===== src/rtl/fifo_pkg.sv =====
// Shared defaults for the synchronous FIFO: word width, entry count and pointer index width.
package fifo_pkg;

    localparam int FIFO_WIDTH = 8;
    localparam int FIFO_DEPTH = 8;
    localparam int FIFO_ADDR  = 3;

endpackage : fifo_pkg


===== src/rtl/fifo_mem.sv =====
// FIFO storage array: DEPTH x WIDTH words, clocked write port, combinational read port.
module fifo_mem
    import fifo_pkg::*;
#(
    parameter int WIDTH = FIFO_WIDTH,
    parameter int DEPTH = FIFO_DEPTH,
    parameter int ADDR  = FIFO_ADDR
) (
    input  logic             clk,
    input  logic             rst,
    input  logic             we,
    input  logic [ADDR-1:0]  waddr,
    input  logic [WIDTH-1:0] wdata,
    input  logic [ADDR-1:0]  raddr,
    output logic [WIDTH-1:0] rdata
);

    logic [WIDTH-1:0] mem [DEPTH];

    // Reset wipes every entry so a flushed queue never shows stale data.
    always_ff @(posedge clk) begin
        if (rst) begin
            for (int i = 0; i < DEPTH; i++) begin
                mem[i] <= '0;
            end
        end else if (we) begin
            mem[waddr] <= wdata;
        end
    end

    assign rdata = mem[raddr];

endmodule : fifo_mem


===== src/rtl/fifo_top_sync.sv =====
// Single-clock show-ahead FIFO: wrap-bit pointers, flags decoded from registered pointers only.
module fifo_top_sync
    import fifo_pkg::*;
#(
    parameter int WIDTH = FIFO_WIDTH,
    parameter int DEPTH = FIFO_DEPTH,
    parameter int ADDR  = FIFO_ADDR
) (
    input  logic             clk,
    input  logic             rst,
    input  logic             winc,
    input  logic [WIDTH-1:0] wdata,
    input  logic             rinc,
    output logic [WIDTH-1:0] rdata,
    output logic             wfull,
    output logic             rempty
);

    localparam logic [ADDR:0] PTR_ONE = {{ADDR{1'b0}}, 1'b1};

    logic [ADDR:0] wptr;
    logic [ADDR:0] rptr;
    logic          wr_en;
    logic          rd_en;

    // Requests are qualified only by flags from the current pointers, so a
    // same-cycle read never lets a write into a full queue (and vice versa).
    assign wr_en = winc & ~wfull;
    assign rd_en = rinc & ~rempty;

    // Pointer registers; the extra MSB distinguishes full from empty.
    always_ff @(posedge clk) begin
        if (rst) begin
            wptr <= '0;
            rptr <= '0;
        end else begin
            if (wr_en) begin
                wptr <= wptr + PTR_ONE;
            end
            if (rd_en) begin
                rptr <= rptr + PTR_ONE;
            end
        end
    end

    // Flag decode from registered pointers.
    assign rempty = (wptr == rptr);
    assign wfull  = (wptr[ADDR] != rptr[ADDR]) &&
                    (wptr[ADDR-1:0] == rptr[ADDR-1:0]);

    fifo_mem #(
        .WIDTH (WIDTH),
        .DEPTH (DEPTH),
        .ADDR  (ADDR)
    ) u_mem (
        .clk   (clk),
        .rst   (rst),
        .we    (wr_en),
        .waddr (wptr[ADDR-1:0]),
        .wdata (wdata),
        .raddr (rptr[ADDR-1:0]),
        .rdata (rdata)
    );

endmodule : fifo_top_sync


===== config.mk =====
export PLATFORM = asap7
export DESIGN_NAME = fifo_top_sync
export DESIGN_NICKNAME = d
export VERILOG_FILES = /design/src/rtl/fifo_pkg.sv /design/src/rtl/fifo_mem.sv /design/src/rtl/fifo_top_sync.sv
export SDC_FILE = /design/constraint.sdc
export NUM_CORES = 1
export LEC_CHECK = 0
export CAP_MARGIN = 20
export CORE_MARGIN = 3
export CORE_UTILIZATION = 55
export CORNER = BC
export CTS_BUF_LIST = BUFx4_ASAP7_75t_R
export DETAILED_ROUTE_END_ITERATION = 8
export DONT_BUFFER_PORTS = 1
export PLACE_DENSITY = 0.77
export SYNTH_ARGS = -nofsm -noshare
export SYNTH_HDL_FRONTEND = slang
export SYNTH_SLANG_ARGS = --single-unit

===== constraint.sdc =====
# times in ps, capacitances in fF
create_clock -name clk -period 610 [get_ports clk]
set_input_delay 122 -clock clk [delete_from_list [all_inputs] [get_ports clk]]
set_output_delay 122 -clock clk [all_outputs]
set_load 0.5 [all_outputs]

===== asap7_excerpts/config.mk =====
# Excerpt of asap7/config.mk
# The design's config.mk overrides what is set with ?=.
export DONT_USE_CELLS          = *x1p*_ASAP7* *xp*_ASAP7*
export DONT_USE_CELLS          += SDF* ICG*
export IO_PLACER_H             ?= M4
export IO_PLACER_V             ?= M5
export PLACE_DENSITY ?= 0.60
export MIN_ROUTING_LAYER       ?= M2
export MIN_CLK_ROUTING_LAYER   ?= M4
export MAX_ROUTING_LAYER       ?= M7

===== asap7_excerpts/tech.lef =====
# Excerpt of asap7/lef/asap7_tech_1x_201209.lef
LAYER M2
  TYPE ROUTING ;
  DIRECTION HORIZONTAL ;
  WIDTH 0.018 ;
  PITCH 0.045 0.036 ;
END M2
LAYER M3
  TYPE ROUTING ;
  DIRECTION VERTICAL ;
  PITCH 0.036 ;
  WIDTH 0.018 ;
END M3
LAYER M4
  TYPE ROUTING ;
  DIRECTION HORIZONTAL ;
  PITCH 0.048 ;
  WIDTH 0.024 ;
END M4
LAYER M5
  TYPE ROUTING ;
  DIRECTION VERTICAL ;
  PITCH 0.048 ;
  WIDTH 0.024 ;
END M5
LAYER M6
  TYPE ROUTING ;
  DIRECTION HORIZONTAL ;
  PITCH 0.064 ;
  WIDTH 0.032 ;
END M6
LAYER M7
  TYPE ROUTING ;
  DIRECTION VERTICAL ;
  PITCH 0.064 ;
  WIDTH 0.032 ;
  TYPE ROUTING ;
  DIRECTION VERTICAL ;
END M7
# Excerpt of asap7/lef/asap7sc7p5t_28_R_1x_220121a.lef
SITE asap7sc7p5t
  CLASS CORE ;
  SIZE 0.054 BY 0.270 ;
END asap7sc7p5t

===== asap7_excerpts/setRC.tcl =====
# Excerpt of asap7/setRC.tcl
# kohm/um and fF/um, for estimates until the routed wires are extracted.
set_layer_rc -layer M2 -resistance 4.62311E-02 -capacitance 1.84542E-01
set_layer_rc -layer M3 -resistance 3.63251E-02 -capacitance 1.53955E-01
set_layer_rc -layer M4 -resistance 2.03083E-02 -capacitance 1.89434E-01
set_layer_rc -layer M5 -resistance 1.93005E-02 -capacitance 1.71593E-01
set_layer_rc -layer M6 -resistance 1.18619E-02 -capacitance 1.76146E-01
set_layer_rc -layer M7 -resistance 1.25311E-02 -capacitance 1.47030E-01
set_wire_rc -signal -resistance 3.23151E-02 -capacitance 1.73323E-01
set_wire_rc -clock -resistance 5.13971E-02 -capacitance 1.44549E-01

===== asap7_excerpts/cells.lib =====
/* An excerpt, not the whole library; the values are those that the flow read. Cells: for some kinds
   of gate, the type with the most total area after synthesis (run 1). Some cells of the worst setup
   path after synthesis (run 1) are included. Delay tables are given for some arcs of that path, cut
   to the rows and columns near its slews and loads. Units and nominal conditions, the same in each
   file, are given once. Everything else is left out. */
/* asap7/lib/NLDM/asap7sc7p5t_AO_RVT_FF_nldm_211120.lib.gz */
library (asap7sc7p5t_AO_RVT_FF_nldm_211120) {
  delay_model : table_lookup;
  capacitive_load_unit (1,ff);
  leakage_power_unit : "1pW";
  time_unit : "1ps";
  voltage_unit : "1V";
  nom_temperature : 0;
  nom_voltage : 0.77;
  operating_conditions (PVT_0P77V_0C) {
    process : 1;
    temperature : 0;
    voltage : 0.77;
  }
  lu_table_template (delay_template_7x7_x1) {
    variable_1 : input_net_transition;
    variable_2 : total_output_net_capacitance;
  }
  cell (AO21x1_ASAP7_75t_R) {
    area : 0.08748;
    leakage_power () {
      value : 82.0151;
    }
    pin (Y) {
      direction : output;
      function : "(A1 * A2) + (B)";
      max_capacitance : 46.08;
      timing () {
        related_pin : "A2";
        timing_sense : positive_unate;
        timing_type : combinational;
        cell_fall (delay_template_7x7_x1) {
          index_1 ("10, 20");
          index_2 ("0.72, 1.44");
          values ( \
            "14.8948, 17.0571", \
            "17.4909, 19.6835" \
          );
        }
      }
    }
    pin (A1) {
      direction : input;
      capacitance : 0.620008;
    }
    pin (A2) {
      direction : input;
      capacitance : 0.634173;
    }
    pin (B) {
      direction : input;
      capacitance : 0.634463;
    }
  }
}
/* asap7/lib/NLDM/asap7sc7p5t_INVBUF_RVT_FF_nldm_220122.lib.gz */
library (asap7sc7p5t_INVBUF_RVT_FF_nldm_211120) {
  lu_table_template (delay_template_7x7_x1) {
    variable_1 : input_net_transition;
    variable_2 : total_output_net_capacitance;
  }
  cell (BUFx2_ASAP7_75t_R) {
    area : 0.0729;
    pin (Y) {
      direction : output;
      function : "A";
      max_capacitance : 92.16;
      timing () {
        related_pin : "A";
        timing_sense : positive_unate;
        timing_type : combinational;
        cell_fall (delay_template_7x7_x1) {
          index_1 ("10, 20, 40, 80");
          index_2 ("5.76, 11.52");
          values ( \
            "21.0313, 27.9712", \
            "24.1683, 31.066", \
            "29.1814, 36.1697", \
            "36.0939, 43.2757" \
          );
        }
      }
    }
    pin (A) {
      direction : input;
      capacitance : 0.577042;
    }
  }
  cell (INVx1_ASAP7_75t_R) {
    area : 0.04374;
    pin (Y) {
      direction : output;
      function : "!A";
      max_capacitance : 46.08;
      timing () {
        related_pin : "A";
        timing_sense : negative_unate;
        timing_type : combinational;
        cell_rise (delay_template_7x7_x1) {
          index_1 ("5, 10, 20, 40");
          index_2 ("2.88, 5.76, 11.52, 23.04");
          values ( \
            "10.9386, 18.4988, 33.611, 63.8098", \
            "12.5882, 20.1878, 35.2695, 65.3812", \
            "16.0743, 23.6779, 38.7117, 68.7532", \
            "21.4407, 30.6086, 45.8807, 76.0423" \
          );
        }
      }
    }
    pin (A) {
      direction : input;
      capacitance : 0.683716;
    }
  }
}
/* asap7/lib/NLDM/asap7sc7p5t_OA_RVT_FF_nldm_211120.lib.gz */
library (asap7sc7p5t_OA_RVT_FF_nldm_211120) {
  lu_table_template (delay_template_7x7_x1) {
    variable_1 : input_net_transition;
    variable_2 : total_output_net_capacitance;
  }
  cell (OA211x2_ASAP7_75t_R) {
    area : 0.11664;
    leakage_power () {
      value : 109.87;
    }
    pin (Y) {
      direction : output;
      function : "(A1 * B * C) + (A2 * B * C)";
      max_capacitance : 92.16;
    }
    pin (A1) {
      direction : input;
      capacitance : 0.541166;
    }
    pin (A2) {
      direction : input;
      capacitance : 0.570419;
    }
    pin (B) {
      direction : input;
      capacitance : 0.437017;
    }
    pin (C) {
      direction : input;
      capacitance : 0.447261;
    }
  }
  cell (OA21x2_ASAP7_75t_R) {
    area : 0.10206;
    pin (Y) {
      direction : output;
      function : "(A1 * B) + (A2 * B)";
      max_capacitance : 92.16;
      timing () {
        related_pin : "A2";
        timing_sense : positive_unate;
        timing_type : combinational;
        cell_fall (delay_template_7x7_x1) {
          index_1 ("5, 10");
          index_2 ("1.44, 2.88");
          values ( \
            "16.8908, 19.3758", \
            "18.2879, 20.7219" \
          );
        }
      }
    }
    pin (A1) {
      direction : input;
      capacitance : 0.618357;
    }
    pin (A2) {
      direction : input;
      capacitance : 0.64849;
    }
    pin (B) {
      direction : input;
      capacitance : 0.636321;
    }
  }
  cell (OAI21x1_ASAP7_75t_R) {
    area : 0.11664;
    pin (Y) {
      direction : output;
      function : "(!A1 * !A2) + (!B)";
      max_capacitance : 46.08;
      timing () {
        related_pin : "A2";
        timing_sense : negative_unate;
        timing_type : combinational;
        cell_fall (delay_template_7x7_x1) {
          index_1 ("40, 80, 160");
          index_2 ("0.72, 1.44, 2.88");
          values ( \
            "10.1684, 12.3779, 16.1787", \
            "12.2802, 15.118, 19.957", \
            "14.4928, 18.3007, 24.6923" \
          );
        }
      }
    }
    pin (A1) {
      direction : input;
      capacitance : 1.23921;
    }
    pin (A2) {
      direction : input;
      capacitance : 1.07892;
    }
    pin (B) {
      direction : input;
      capacitance : 1.37889;
    }
  }
}
/* asap7/lib/NLDM/asap7sc7p5t_SEQ_RVT_FF_nldm_220123.lib */
library (asap7sc7p5t_SEQ_RVT_FF_nldm_220123) {
  lu_table_template (delay_template_7x7) {
    variable_1 : input_net_transition;
    variable_2 : total_output_net_capacitance;
  }
  cell (DFFHQNx1_ASAP7_75t_R) {
    area : 0.2916;
    leakage_power () {
      value : 150.698;
    }
    pin (QN) {
      direction : output;
      function : "IQN";
      max_capacitance : 46.08;
      timing () {
        related_pin : "CLK";
        timing_sense : non_unate;
        timing_type : rising_edge;
        cell_fall (delay_template_7x7) {
          index_1 ("5, 10");
          index_2 ("0.72, 1.44, 2.88");
          values ( \
            "32.221, 35.789, 41.5655", \
            "33.746, 37.3171, 43.095" \
          );
        }
      }
    }
    pin (CLK) {
      direction : input;
      capacitance : 0.52201;
    }
    pin (D) {
      direction : input;
      capacitance : 0.62135;
    }
    ff (IQN,IQNN) {
      clocked_on : "CLK";
      next_state : "!D";
    }
  }
}

======== Word-level counts from Yosys, hierarchy flattened ========
Memories as Yosys holds them, arrays and structs flattened. A register that Yosys moved wholly into a read port is not among the register bits.
Cells that the tools add are included.
word-level totals
  memories ................................ 1
  register bits ........................... 8
  memory bits (writable) .................. 64
  logic and storage cells ................. 24
  output and inout port bits .............. 10
memory list
  memory     words  width  read ports  clocked after memory_dff  write ports  RTL line        source
  u_mem.mem  8      8      1           1                         8            fifo_mem.sv:18  logic [WIDTH-1:0] mem [DEPTH];
operators by class
  reduce and logical (&&, ||, !) cells .... 2
  $add $sub $neg .......................... 2
  equal/unequal tests ..................... 3
  bitwise operators ....................... 4
  mux-type cells .......................... 10
operators by type and width
  operator                                     number
  2-to-1 mux 3 bit                             3
  adder 4 x 1 -> 4 bit, second input constant  2
  2-to-1 mux 8 bit                             1
  OR reduction 8 bit                           1
  2-to-1 mux 1 bit                             6
  == test 4 bit                                1
  == test 3 bit                                1
  bitwise AND 1 bit                            2
  NOT 1 bit                                    2
  logical AND 1 bit                            1
  inequality test 1 bit                        1

======== Logic depth before layout (Yosys ltp) ========
Gate-level depths: netlist (run 1).
  depth after elaboration ................. 9
  depth in mapped cells ................... 7
  gate-level depth less buffers ........... 5

======== Modules after synthesis ========
From an unflattened synthesis (run 1), not the netlist that was laid out.
unflattened totals
  cell total of the unflattened synthesis .. 399
  area, all modules ....................... 54.690 µm²
modules (own cells, without submodules)
  module         area an instance (µm²)  instances  seq. area each (µm²)  cells each
  fifo_mem       47.560                  1          18.662                341
  fifo_top_sync  7.130                   1          2.333                 58

======== Least setup slack after synthesis (run 1) ========
No wires, ideal clock.
  kind .................................... register to output
  start ................................... register with a tool-made name
  end ..................................... output port rdata[0]
  cell stages (with the launch flop) ...... 7
  data arrival time ....................... 161.6 ps
  slack ................................... 326.4 ps
  path buffers ............................ 2
  required time ........................... 488.0 ps
  cells stage by stage .................... DFFHQNx1 -> BUFx2 -> BUFx2 -> INVx1 -> OAI21x1 -> AO21x1 -> OA21x2
RTL lines
  element    RTL line             source
  to (decl)  fifo_top_sync.sv:14  output logic [WIDTH-1:0] rdata,

======== The excerpt's cells in the synthesized netlist (run 1) ========
cells by type
  cell type         number  area (µm²)
  DFFHQNx1          75      21.870
  AO21x1            79      6.911
  OA211x2           48      5.599
  BUFx2             26      1.895
  INVx1             35      1.531
  OAI21x1           9       1.050
  OA21x2            8       0.816
  other types (21)  174     16.811
  all cells         454     56.483

======== Worst setup path after synthesis (run 1), arc by arc ========
No wires, ideal clock.
start of the path
  kind .................................... register to output
  clock arrival at the launching flip-flop .. 0.0 ps
arcs
  cell type  timing arc  transitions   input transition (ps)  load capacitance (fF)  cell delay (ps)  arrival at the output (ps)
  DFFHQNx1   CLK to QN   rise to fall  0.0                    1.73                   35.4             35.4
  BUFx2      A to Y      fall to fall  18.8                   9.29                   28.0             63.5
  BUFx2      A to Y      fall to fall  25.9                   5.82                   25.7             89.2
  INVx1      A to Y      fall to rise  17.8                   8.62                   30.4             119.6
  OAI21x1    A2 to Y     rise to fall  53.2                   0.63                   10.6             130.1
  AO21x1     A2 to Y     fall to fall  13.7                   0.65                   15.6             145.8
  OA21x2     A2 to Y     fall to fall  7.1                    0.50                   15.9             161.6
at the end point
  data arrival time ....................... 161.6 ps
  required time ........................... 488.0 ps
  slack ................................... 326.4 ps

==> results of run 1 <==
## registers in the layout, indices dropped and copies added (netlist names), named ones only
| register | flops |
|---|---|
| u_mem.mem | 64 |
| wptr | 4 |
| rptr | 4 |
## path summary, 6_finish.rpt
kind              slack, ps  depth (start not counted)         endpoint
hold reg to reg          44                          1        flip-flop
setup reg to reg        336                          5  u_mem.mem[7][7]
hold / removal           44                          1        flip-flop
setup / recovery        198                          5         rdata[0]
## logic make-up after synthesis
kind of cell    after synthesis  share of synthesized area (%)
simple gates                157                           25.6
buf+inv                      71                           8.44
xor+xnor                      5                           1.42
compound gates              146                           25.9
flops                        75                           38.7
## layout make-up
cell class	count	share of cell area [%]
Tap cell	72	3.68
Inverter	36	2.79
Clock inverter	7	0.946
Clock buffer	9	1.61
Timing Repair Buffer	2	0.307
Sequential cell	75	38.3
Multi-Input combinational cell	308	52.3
## metrics by stage
step,setup slack (ps),util [%],instances
after detailed placement,259,56.6,493
after floorplan,326,-,454
after global routing,191,58.1,509
after CTS,206,58.1,509
final,198,58.1,509
after global placement,262,56.6,493
## placed cells by master, fill, tap and decap left out, drive strengths merged
master   n
AO21    79
DFFHQN  75
OA211   48
AND3    47
NOR2    46
INV     43
NAND2   33
BUF     11
OAI21    9
OR3      9
OR2      8
OA21     8
AND4     6
XOR2     4
OR4      3
AND2     2
AOI21    2
AND5     2
XNOR2    1
OR5      1
## critical path, stage by stage, from the launching register on
cell	delay, ps
DFFHQNx1	103
BUFx3	53
NAND2x1	9
OA211x2	27
OR3x1	22
OA21x2	14
## power groups by stage
stage	sequential (uW)	combinational, uW	clock (uW)
final	202	52.1	113
after global routing	202	55.1	119
after CTS	202	52.4	112
after detailed placement	209	52.3	0
after global placement	209	51.6	0
after floorplan	203	56.7	0
## Yosys cell counts (2+ instances only)
master	instances	area [um^2]
AO21x1	79	6.91
AOI21x1	2	0.233
AND2x2	2	0.175
XOR2x2	4	0.642
OR2x2	8	0.700
NAND2x2	7	1.02
INVx1	35	1.53
OAI21x1	9	1.05
OR3x1	9	0.787
NAND2x1	26	2.27
DFFHQNx1	75	21.9
OA21x2	8	0.816
AND3x1	47	4.11
BUFx3	4	0.350
AND4x1	6	0.612
BUFx6f	2	0.292
OR4x1	2	0.204
NOR2x1	45	3.94
AND5x1	2	0.233
BUFx12f	2	0.525
BUFx2	26	1.90
OA211x2	48	5.60
## metal layers
metal	vias up	GRT usage, %	routed length, um
M4	22	2.10	137
M1	1527	-	-
M3	273	9.80	554
M5	0	1.45	33
M2	2221	13.3	477
M6	0	0	0
M7	-	0	0
==> impl_metrics.csv, run 1 <==
group,metric,value,unit
yosys,syn_area,56.5,um^2
floorplanning,core,98.2,um^2
clock_tree,numClockSinks,75,
routing,wl_per_cell,2.36,um
floorplanning,rows,36,
pwr,p_sw_share,28.7,%
yosys,yosysUniqueCellTypes,28,
global_routing,grt_pass1_vias,3468,
sta,tns,0,ps
critical_path,crit_required,488,ps
routing,drtPass1Iterations,4,
clock_tree,clock_latency,47,ps
sta,maxSlewHeadroom,47.3,%
floorplanning,die_h,16.1,um
clock_tree,cts-resized-gates,0,
routing,drc_errors,0,
yosys,ys.warnings.count,1,
yosys,synth-main-ff-cell,"DFFHQNx1",
pwr,combPwrFrac,14.2,%
clock_tree,clk_pin_slew,18,ps
finish,area_growth,0.981,%
clock_tree,clockRootBuffer,"BUFx4",
run_status,status,"complete, no violations",
floorplanning,io-pin-count,22,
worst_hold_path,hold_start,"rptr[1]",
sta,finalSetupViolCount,0,
pwr,ir_worst_vdd,2.64,mV
critical_path,timing.rr.start,"wptr[2]",
sta,tightest_slew,169,ps
clock_tree,postCtsHoldBufs,0,
clock_tree,cts_tree,"built",
clock_tree,cts_buffers,9,
pwr,power.total,367,uW
critical_path,startpoint_type,"flip-flop",
worst_hold_path,hold_class,"flip-flop to flip-flop",
placement,portBuffers,0,
finish,fillers,529,
pwr,p_int,262,uW
clock_tree,h-tree-depth,3,
global_routing,track_usage,5.48,%
pwr,power.switching,105,uW
sta,fin_skew,2.90,ps
yosys,synth_seq_cells,75,
yosys,syn_nets,466,
sta,clock.fmax,2430,MHz
pwr,clockPowerShare,30.9,%
sta,whs,44.1,ps
finish,drive_gt1_share,22.7,%
finish,fin_nets,444,
finish,seq_area,21.9,um^2
routing,drt_iter0_drc,61,
clock_tree,clock_path_buffers,2,
routing,drt.antenna.violating_nets,0,
routing,wirelength,1200,um
placement,dpl-instance-area,55.6,um^2
finish,antennaDiodeCount,0,
finish,multi_input_area,29.8,um^2
yosys,seq_area_frac_synth,38.7,%
finish,final_cell_area,57.0,um^2
flow_run,drv_cap,0,
routing,dr_total_vias,4043,
critical_path,crit_type,"flip-flop to output port",
critical_path,critPathMaxFanout,30,
pwr,p_seq_share,54.9,%
sta,period_needed,412,ps
global_routing,grt_pass1_wl,1860,um
sta,rsz0062_at_grt,"no",
placement,hpwl,817,um
global_routing,grt.overflow.total,0,
routing,viasPerCell,7.94,
critical_path,critPathArrivalTime,290,ps
sta,finalMaxSlewViolations,0,
global_routing,grt_max_degree,67,
yosys,synthArstFlopShare,0,%
floorplanning,start_util,57.5,%
sta,post-route-period-util,67.5,%
sta,finalHoldViolations,0,
floorplanning,fp.dieW,16.1,um
yosys,avgSynthCellArea,0.124,um^2
placement,place.gp.congestion,0.572,
floorplanning,die_area,260,um^2
clock_tree,cts_setup_buffers,0,
yosys,synth_cells,454,
pwr,p_per_area,6430,mW/mm^2
pwr,p_leak,0.0393,uW
critical_path,critPathCaptureType,"output port",
No activity file was read; power rests on OpenSTA's default activity.
==> run 2: changes to the inputs <==
- ABC_AREA: unset -> 1
- clock period: 610 -> 420 ps (I/O delays scaled with it)
==> run 2 against run 1 <==
Net effect: critical path type unchanged; clock skew shrank 0.22 ps; final area increased by 13%; worst hold slack lost 13 ps; non-clock buffer count did not move.
==> impl_metrics.csv, run 2 <==
group,metric,value,unit
clock_tree,cts_tree,"built",
sta,period_needed,334,ps
finish,antennaDiodeCount,0,
floorplanning,rows,39,
finish,drive_gt1_share,6.45,%
clock_tree,clock_latency,46,ps
sta,final.setup.worst_slack,86.2,ps
yosys,seq_area_frac_synth,34.2,%
sta,finalSetupViolCount,0,
sta,finalHoldViolations,0,
critical_path,startpoint_type,"flip-flop",
critical_path,crit_required,336,ps
pwr,p_per_area,8670,mW/mm^2
floorplanning,die_area,281,um^2
yosys,synthTopCellsByArea,"DFFHQNx1, NAND2x1, NAND3x1",
sta,maxSlewHeadroom,49.8,%
run_status,status,"complete, no violations",
clock_tree,cts_setup_buffers,0,
sta,post-route-period-util,79.5,%
finish,regMostFlops,"u_mem.mem",
finish,fin_nets,507,
yosys,yosysMostFrequentCell,"NAND2x1",
sta,finalMaxSlewViolations,0,
finish,mostFrequentLayoutCells,"NAND2x1, AO21x1, DFFHQNx1, INVx1, NAND3x1",
placement,post-place-ws,138,ps
floorplanning,start_util,56.4,%
critical_path,critPathMaxFanout,17,
routing,wirelength,1180,um
yosys,synth_top_area_share,34.2,%
clock_tree,postCtsHoldBufs,0,
routing,drtPass1Iterations,4,
clock_tree,numClockSinks,75,
routing,drc_errors,0,
clock_tree,cts-resized-gates,0,
finish,largest_register_ffs,64,
sta,tightest_slew,160,ps
sta,tns,0,ps
pwr,p_leak,0.0386,uW
yosys,ys.warnings.count,1,
finish,area_growth,1.10,%
yosys,syn_area,63.9,um^2
yosys,yosysUniqueCellTypes,20,
routing,drt.antenna.violating_nets,0,
yosys,syn_nets,528,
yosys,yosys.area.top_type,"DFFHQNx1",
routing,dr_total_vias,3879,
clock_tree,clk_pin_slew,15,ps
pwr,ir_worst_vdd,4.54,mV
global_routing,grt_max_degree,33,
yosys,synth_seq_cells,75,
placement,portBuffers,0,
critical_path,crit_type,"flip-flop to output port",
floorplanning,core,113,um^2
flow_run,drv_cap,0,
yosys,synth_cells,516,
routing,wl_per_cell,2.06,um
clock_tree,clock_path_buffers,2,
finish,final_common_cell,"NAND2x1",
routing,viasPerCell,6.76,
global_routing,grt.overflow.total,0,
critical_path,critPathArrivalTime,250,ps
floorplanning,io-pin-count,22,
global_routing,grt_pass1_vias,3589,
placement,place.gp.congestion,0.534,
global_routing,track_usage,5.08,%
clock_tree,clockRootBuffer,"BUFx4",
yosys,synth_common_cells,"NAND2x1, AO21x1, DFFHQNx1",
floorplanning,fp.dieW,16.8,um
clock_tree,h-tree-depth,3,
worst_hold_path,hold_class,"input port to flip-flop",
yosys,avgSynthCellArea,0.124,um^2
sta,rsz0062_at_grt,"no",
placement,hpwl,860,um
routing,drt_iter0_drc,102,
floorplanning,die_h,16.8,um
clock_tree,cts_buffers,9,
sta,fin_skew,2.67,ps
sta,clock.fmax,3000,MHz
global_routing,grt_pass1_wl,1850,um
finish,reg.largest.list,"u_mem.mem (64), rptr (4), wptr (4)",
yosys,synth-main-ff-cell,"DFFHQNx1",
yosys,synthArstFlopShare,0,%
critical_path,critPathCaptureType,"output port",
==> run 2: cell types whose count changed after synthesis, moves of 6 or more <==
cell	previous run	this run
AND3x1	47	7
AND4x1	6	0
AOI21x1	2	14
INVx1	35	71
NAND2x1	26	125
NAND2x2	7	0
NAND3x1	0	65
NOR2x1	45	12
NOR2x2	1	7
OA211x2	48	0
OA21x2	8	1
OR3x1	9	0
==> run 2: routing by layer <==
layer  track usage (%)  wire length, um  up-vias
M6                   0                0        0
M7                   0                0        -
M1                   -                -     1575
M5                1.33               28        0
M4                2.11              135       26
M2                12.1              485     2095
M3                9.16              532      183
==> run 2: critical path, cell delays in order (launching register included) <==
cell	delay, ps
DFFHQNx1	74
INVx1	56
AO21x1	26
AO21x1	16
AO21x1	17
NAND2x1	11
==> run 2: final timing paths <==
path                                      start              end  cells after the start  slack [ps]
worst max-delay path                  flip-flop         rdata[2]                      5          86
worst max register to register          wptr[1]          wptr[0]                      6         141
worst min-delay path                        rst          rptr[3]                      1          31
worst min register to register  u_mem.mem[4][3]  u_mem.mem[4][3]                      1          35
==> run 2: logic make-up (layout without fill, tap and decap cells) <==
| group | count (synthesis) | after routing | synth area share (%) |
|---|---|---|---|
| AND/OR/NAND/NOR | 222 | 222 | 38.5 |
| AO/OA/AOI/OAI | 107 | 107 | 15.8 |
| buffers and inverters | 105 | 85 | 9.63 |
| flip-flops | 75 | 75 | 34.2 |
| XOR/XNOR | 7 | 7 | 1.83 |
==> run 2: stage by stage <==
step / cell area, um^2 / hold slack (ps) / std cells / power [uW] / util, %
after floorplan: 63.9 / 34.0 / 516 / 425 / -
after global placement: 63.2 / 34.7 / 561 / 419 / 55.8
after detailed placement: 63.4 / 35.0 / 562 / 421 / 56.0
after CTS: 64.6 / 31.6 / 574 / 561 / 57.1
after global routing: 64.6 / 29.3 / 574 / 575 / 57.1
final: 64.6 / 31.2 / 574 / 560 / 57.1
==> run 2: cell type report <==
| type | instances | area (um^2) |
|---|---|---|
| inverter | 71 | 3.11 |
| clock inverter | 1 | 0.0583 |
| clock buffer | 11 | 1.12 |
| multi-input combinational | 336 | 35.8 |
| timing repair buffer | 2 | 0.292 |
| sequential | 75 | 21.9 |
| fill | 563 | 48.6 |
| tap | 78 | 2.27 |
==> run 2: power by group <==
group          leakage (uW)  internal (uW)  switching [uW]  total [uW]
combinational        0.0254           47.8            69.4         117
sequential           0.0123            282            12.7         294
clock              0.000870           63.2            85.1         148
==> run 3: changes to the inputs <==
- PLACE_DENSITY: 0.77 -> 0.8
- clock period: 420 -> 280 ps (I/O delays scaled with it)
==> run 3 against run 2 <==
Net effect: flip-flop and latch count unchanged; combinational power up 68%; clock skew up 0.39 ps; count of clock-buffer cells in the layout down 2; worst hold slack worse by 29 ps; critical path depth unchanged; setup slack worse by 68 ps; first-iteration DRC count down 14%; final area up 2.2%; register-to-register slack worse by 89 ps; critical path type unchanged.
==> impl_metrics.csv, run 3 (same netlist as run 2, synthesis figures left out) <==
group,metric,value,unit
routing,drt.antenna.violating_nets,0,
critical_path,critPathCaptureType,"output port",
critical_path,critPathMaxFanout,16,
sta,rsz0062_at_grt,"no",
pwr,p_leak,0.0401,uW
floorplanning,core,113,um^2
routing,drc_errors,0,
sta,tns,0,ps
floorplanning,fp.dieW,16.8,um
finish,area_growth,3.29,%
routing,viasPerCell,6.84,
floorplanning,start_util,56.4,%
worst_hold_path,hold_class,"input port to flip-flop",
flow_run,drv_cap,0,
clock_tree,cts_buffers,9,
critical_path,crit_required,224,ps
clock_tree,h-tree-depth,3,
sta,finalHoldViolations,0,
pwr,power.switching,287,uW
routing,wirelength,1260,um
global_routing,grt.overflow.total,0,
sta,period_needed,262,ps
clock_tree,cts_tree,"built",
global_routing,grt_pass1_vias,3831,
finish,drive_gt1_share,9.55,%
clock_tree,numClockSinks,75,
pwr,p_int,588,uW
finish,antennaDiodeCount,0,
sta,finalMaxSlewViolations,0,
global_routing,grt_pass1_wl,1980,um
pwr,clockPowerShare,28.1,%
finish,mostFrequentLayoutCells,"NAND2x1, AO21x1, DFFHQNx1, INVx1, NAND3x1",
clock_tree,clock_path_buffers,2,
critical_path,startpoint_type,"flip-flop",
routing,drt_iter0_drc,88,
floorplanning,die_area,281,um^2
critical_path,worst_path_max_delay_cell,"DFFHQNx1",
critical_path,crit_type,"flip-flop to output port",
finish,fin_nets,520,
pwr,p_sw_share,32.8,%
clock_tree,clk_pin_slew,19,ps
critical_path,cpMostUsedCell,"AO21x1",
placement,hpwl,907,um
finish,reg.largest.list,"u_mem.mem (64), rptr (4), wptr (4)",
pwr,p_per_area,13300,mW/mm^2
clock_tree,clock_latency,48,ps
pwr,combPwrFrac,22.5,%
finish,largest_register_ffs,64,
sta,clock.fmax,3810,MHz
routing,drtPass1Iterations,4,
placement,place.gp.congestion,0.572,
global_routing,grt_max_degree,33,
sta,post-route-period-util,93.7,%
routing,dr_total_vias,4042,
sta,finalSetupViolCount,0,
sta,tightest_slew,165,ps
floorplanning,io-pin-count,22,
finish,final_common_cell,"NAND2x1",
floorplanning,rows,39,
critical_path,crit_path_max_incr_delay,43,ps
sta,fin_skew,3.06,ps
pwr,ir_worst_vdd,5.30,mV
critical_path,critPathArrivalTime,206,ps
run_status,status,"complete, no violations",
pwr,power.total,875,uW
floorplanning,die_h,16.8,um
finish,regMostFlops,"u_mem.mem",
global_routing,track_usage,5.46,%
finish,final_cell_area,66.0,um^2
pwr,p_seq_share,49.4,%
routing,wl_per_cell,2.13,um
clock_tree,cts-resized-gates,0,
placement,dpl-instance-area,64.4,um^2
placement,portBuffers,0,
clock_tree,clockRootBuffer,"BUFx4",
critical_path,worstPathCellList,"INVx1 > AO21x1 > AO21x1 > AO21x1 > NAND2x1",
sta,maxSlewHeadroom,48.5,%
[run 3: cell count changes in the layout (fill, tap and decap cells not counted)]
cell	before	now
BUFx6f	0	2
BUFx4	11	9
BUFx3	1	12
BUFx10	1	0
BUFx2	0	1
INVx4	0	2
INVx3	0	2
INVx5	0	1
INVx2	1	2
[run 3: power groups by stage]
stage	clock (uW)	sequential (uW)	combinational, uW
3_5_place_dp	0	447	196
2_1_floorplan	0	446	192
4_1_cts	249	432	196
6_report	246	432	197
5_1_grt	263	432	205
3_3_place_gp	0	447	193
[run 3: cell type report]
class	count	area [um^2]
fillers	591	47.2
multi-input cells	336	35.8
flip-flops and latches	75	21.9
inverters	71	3.11
well taps	78	2.27
repair buffers	15	1.41
clock buffers	9	0.919
clock inverters	7	0.539
[run 3: worst max-delay path, delay by kind of cell, from the launching register on]
family	cells	cell delay [ps]
compound gates	3	60
flops	1	43
buf+inv	1	41
simple gates	1	12
[run 3: final timing paths]
path	from	to	slack, ps	cells after the start
min reg2reg	u_mem.mem[4][2]	u_mem.mem[4][2]	35	1
min	rst	flip-flop	3	1
max reg2reg	rptr[3]	u_mem.mem[4][7]	52	6
max	flip-flop	rdata[7]	18	5
[run 3: timing repair]
action	in CTS	in global routing
setup endpoints to repair	0	0
hold endpoints to repair	0	3
setup buffers	0	0
hold buffers	0	1
[run 3: stage by stage]
step           setup WS [ps]  utilization (%)  hold slack [ps]  std cells
2_1_floorplan           67.2                -             34.0        516
3_3_place_gp            58.5             56.9             34.9        574
3_5_place_dp            54.2             56.9             35.2        574
4_1_cts                 17.9             58.2             1.52        590
5_1_grt                 11.7             58.3            0.327        591
6_report                17.7             58.3             2.68        591
[run 3: per-layer routing]
metal	track usage (%)	vias up	routed length (um)
M5	1.60	0	36
M6	0	0	0
M4	1.73	34	146
M7	0	-	0
M1	-	1604	-
M3	10.6	223	603
M2	12.5	2181	471
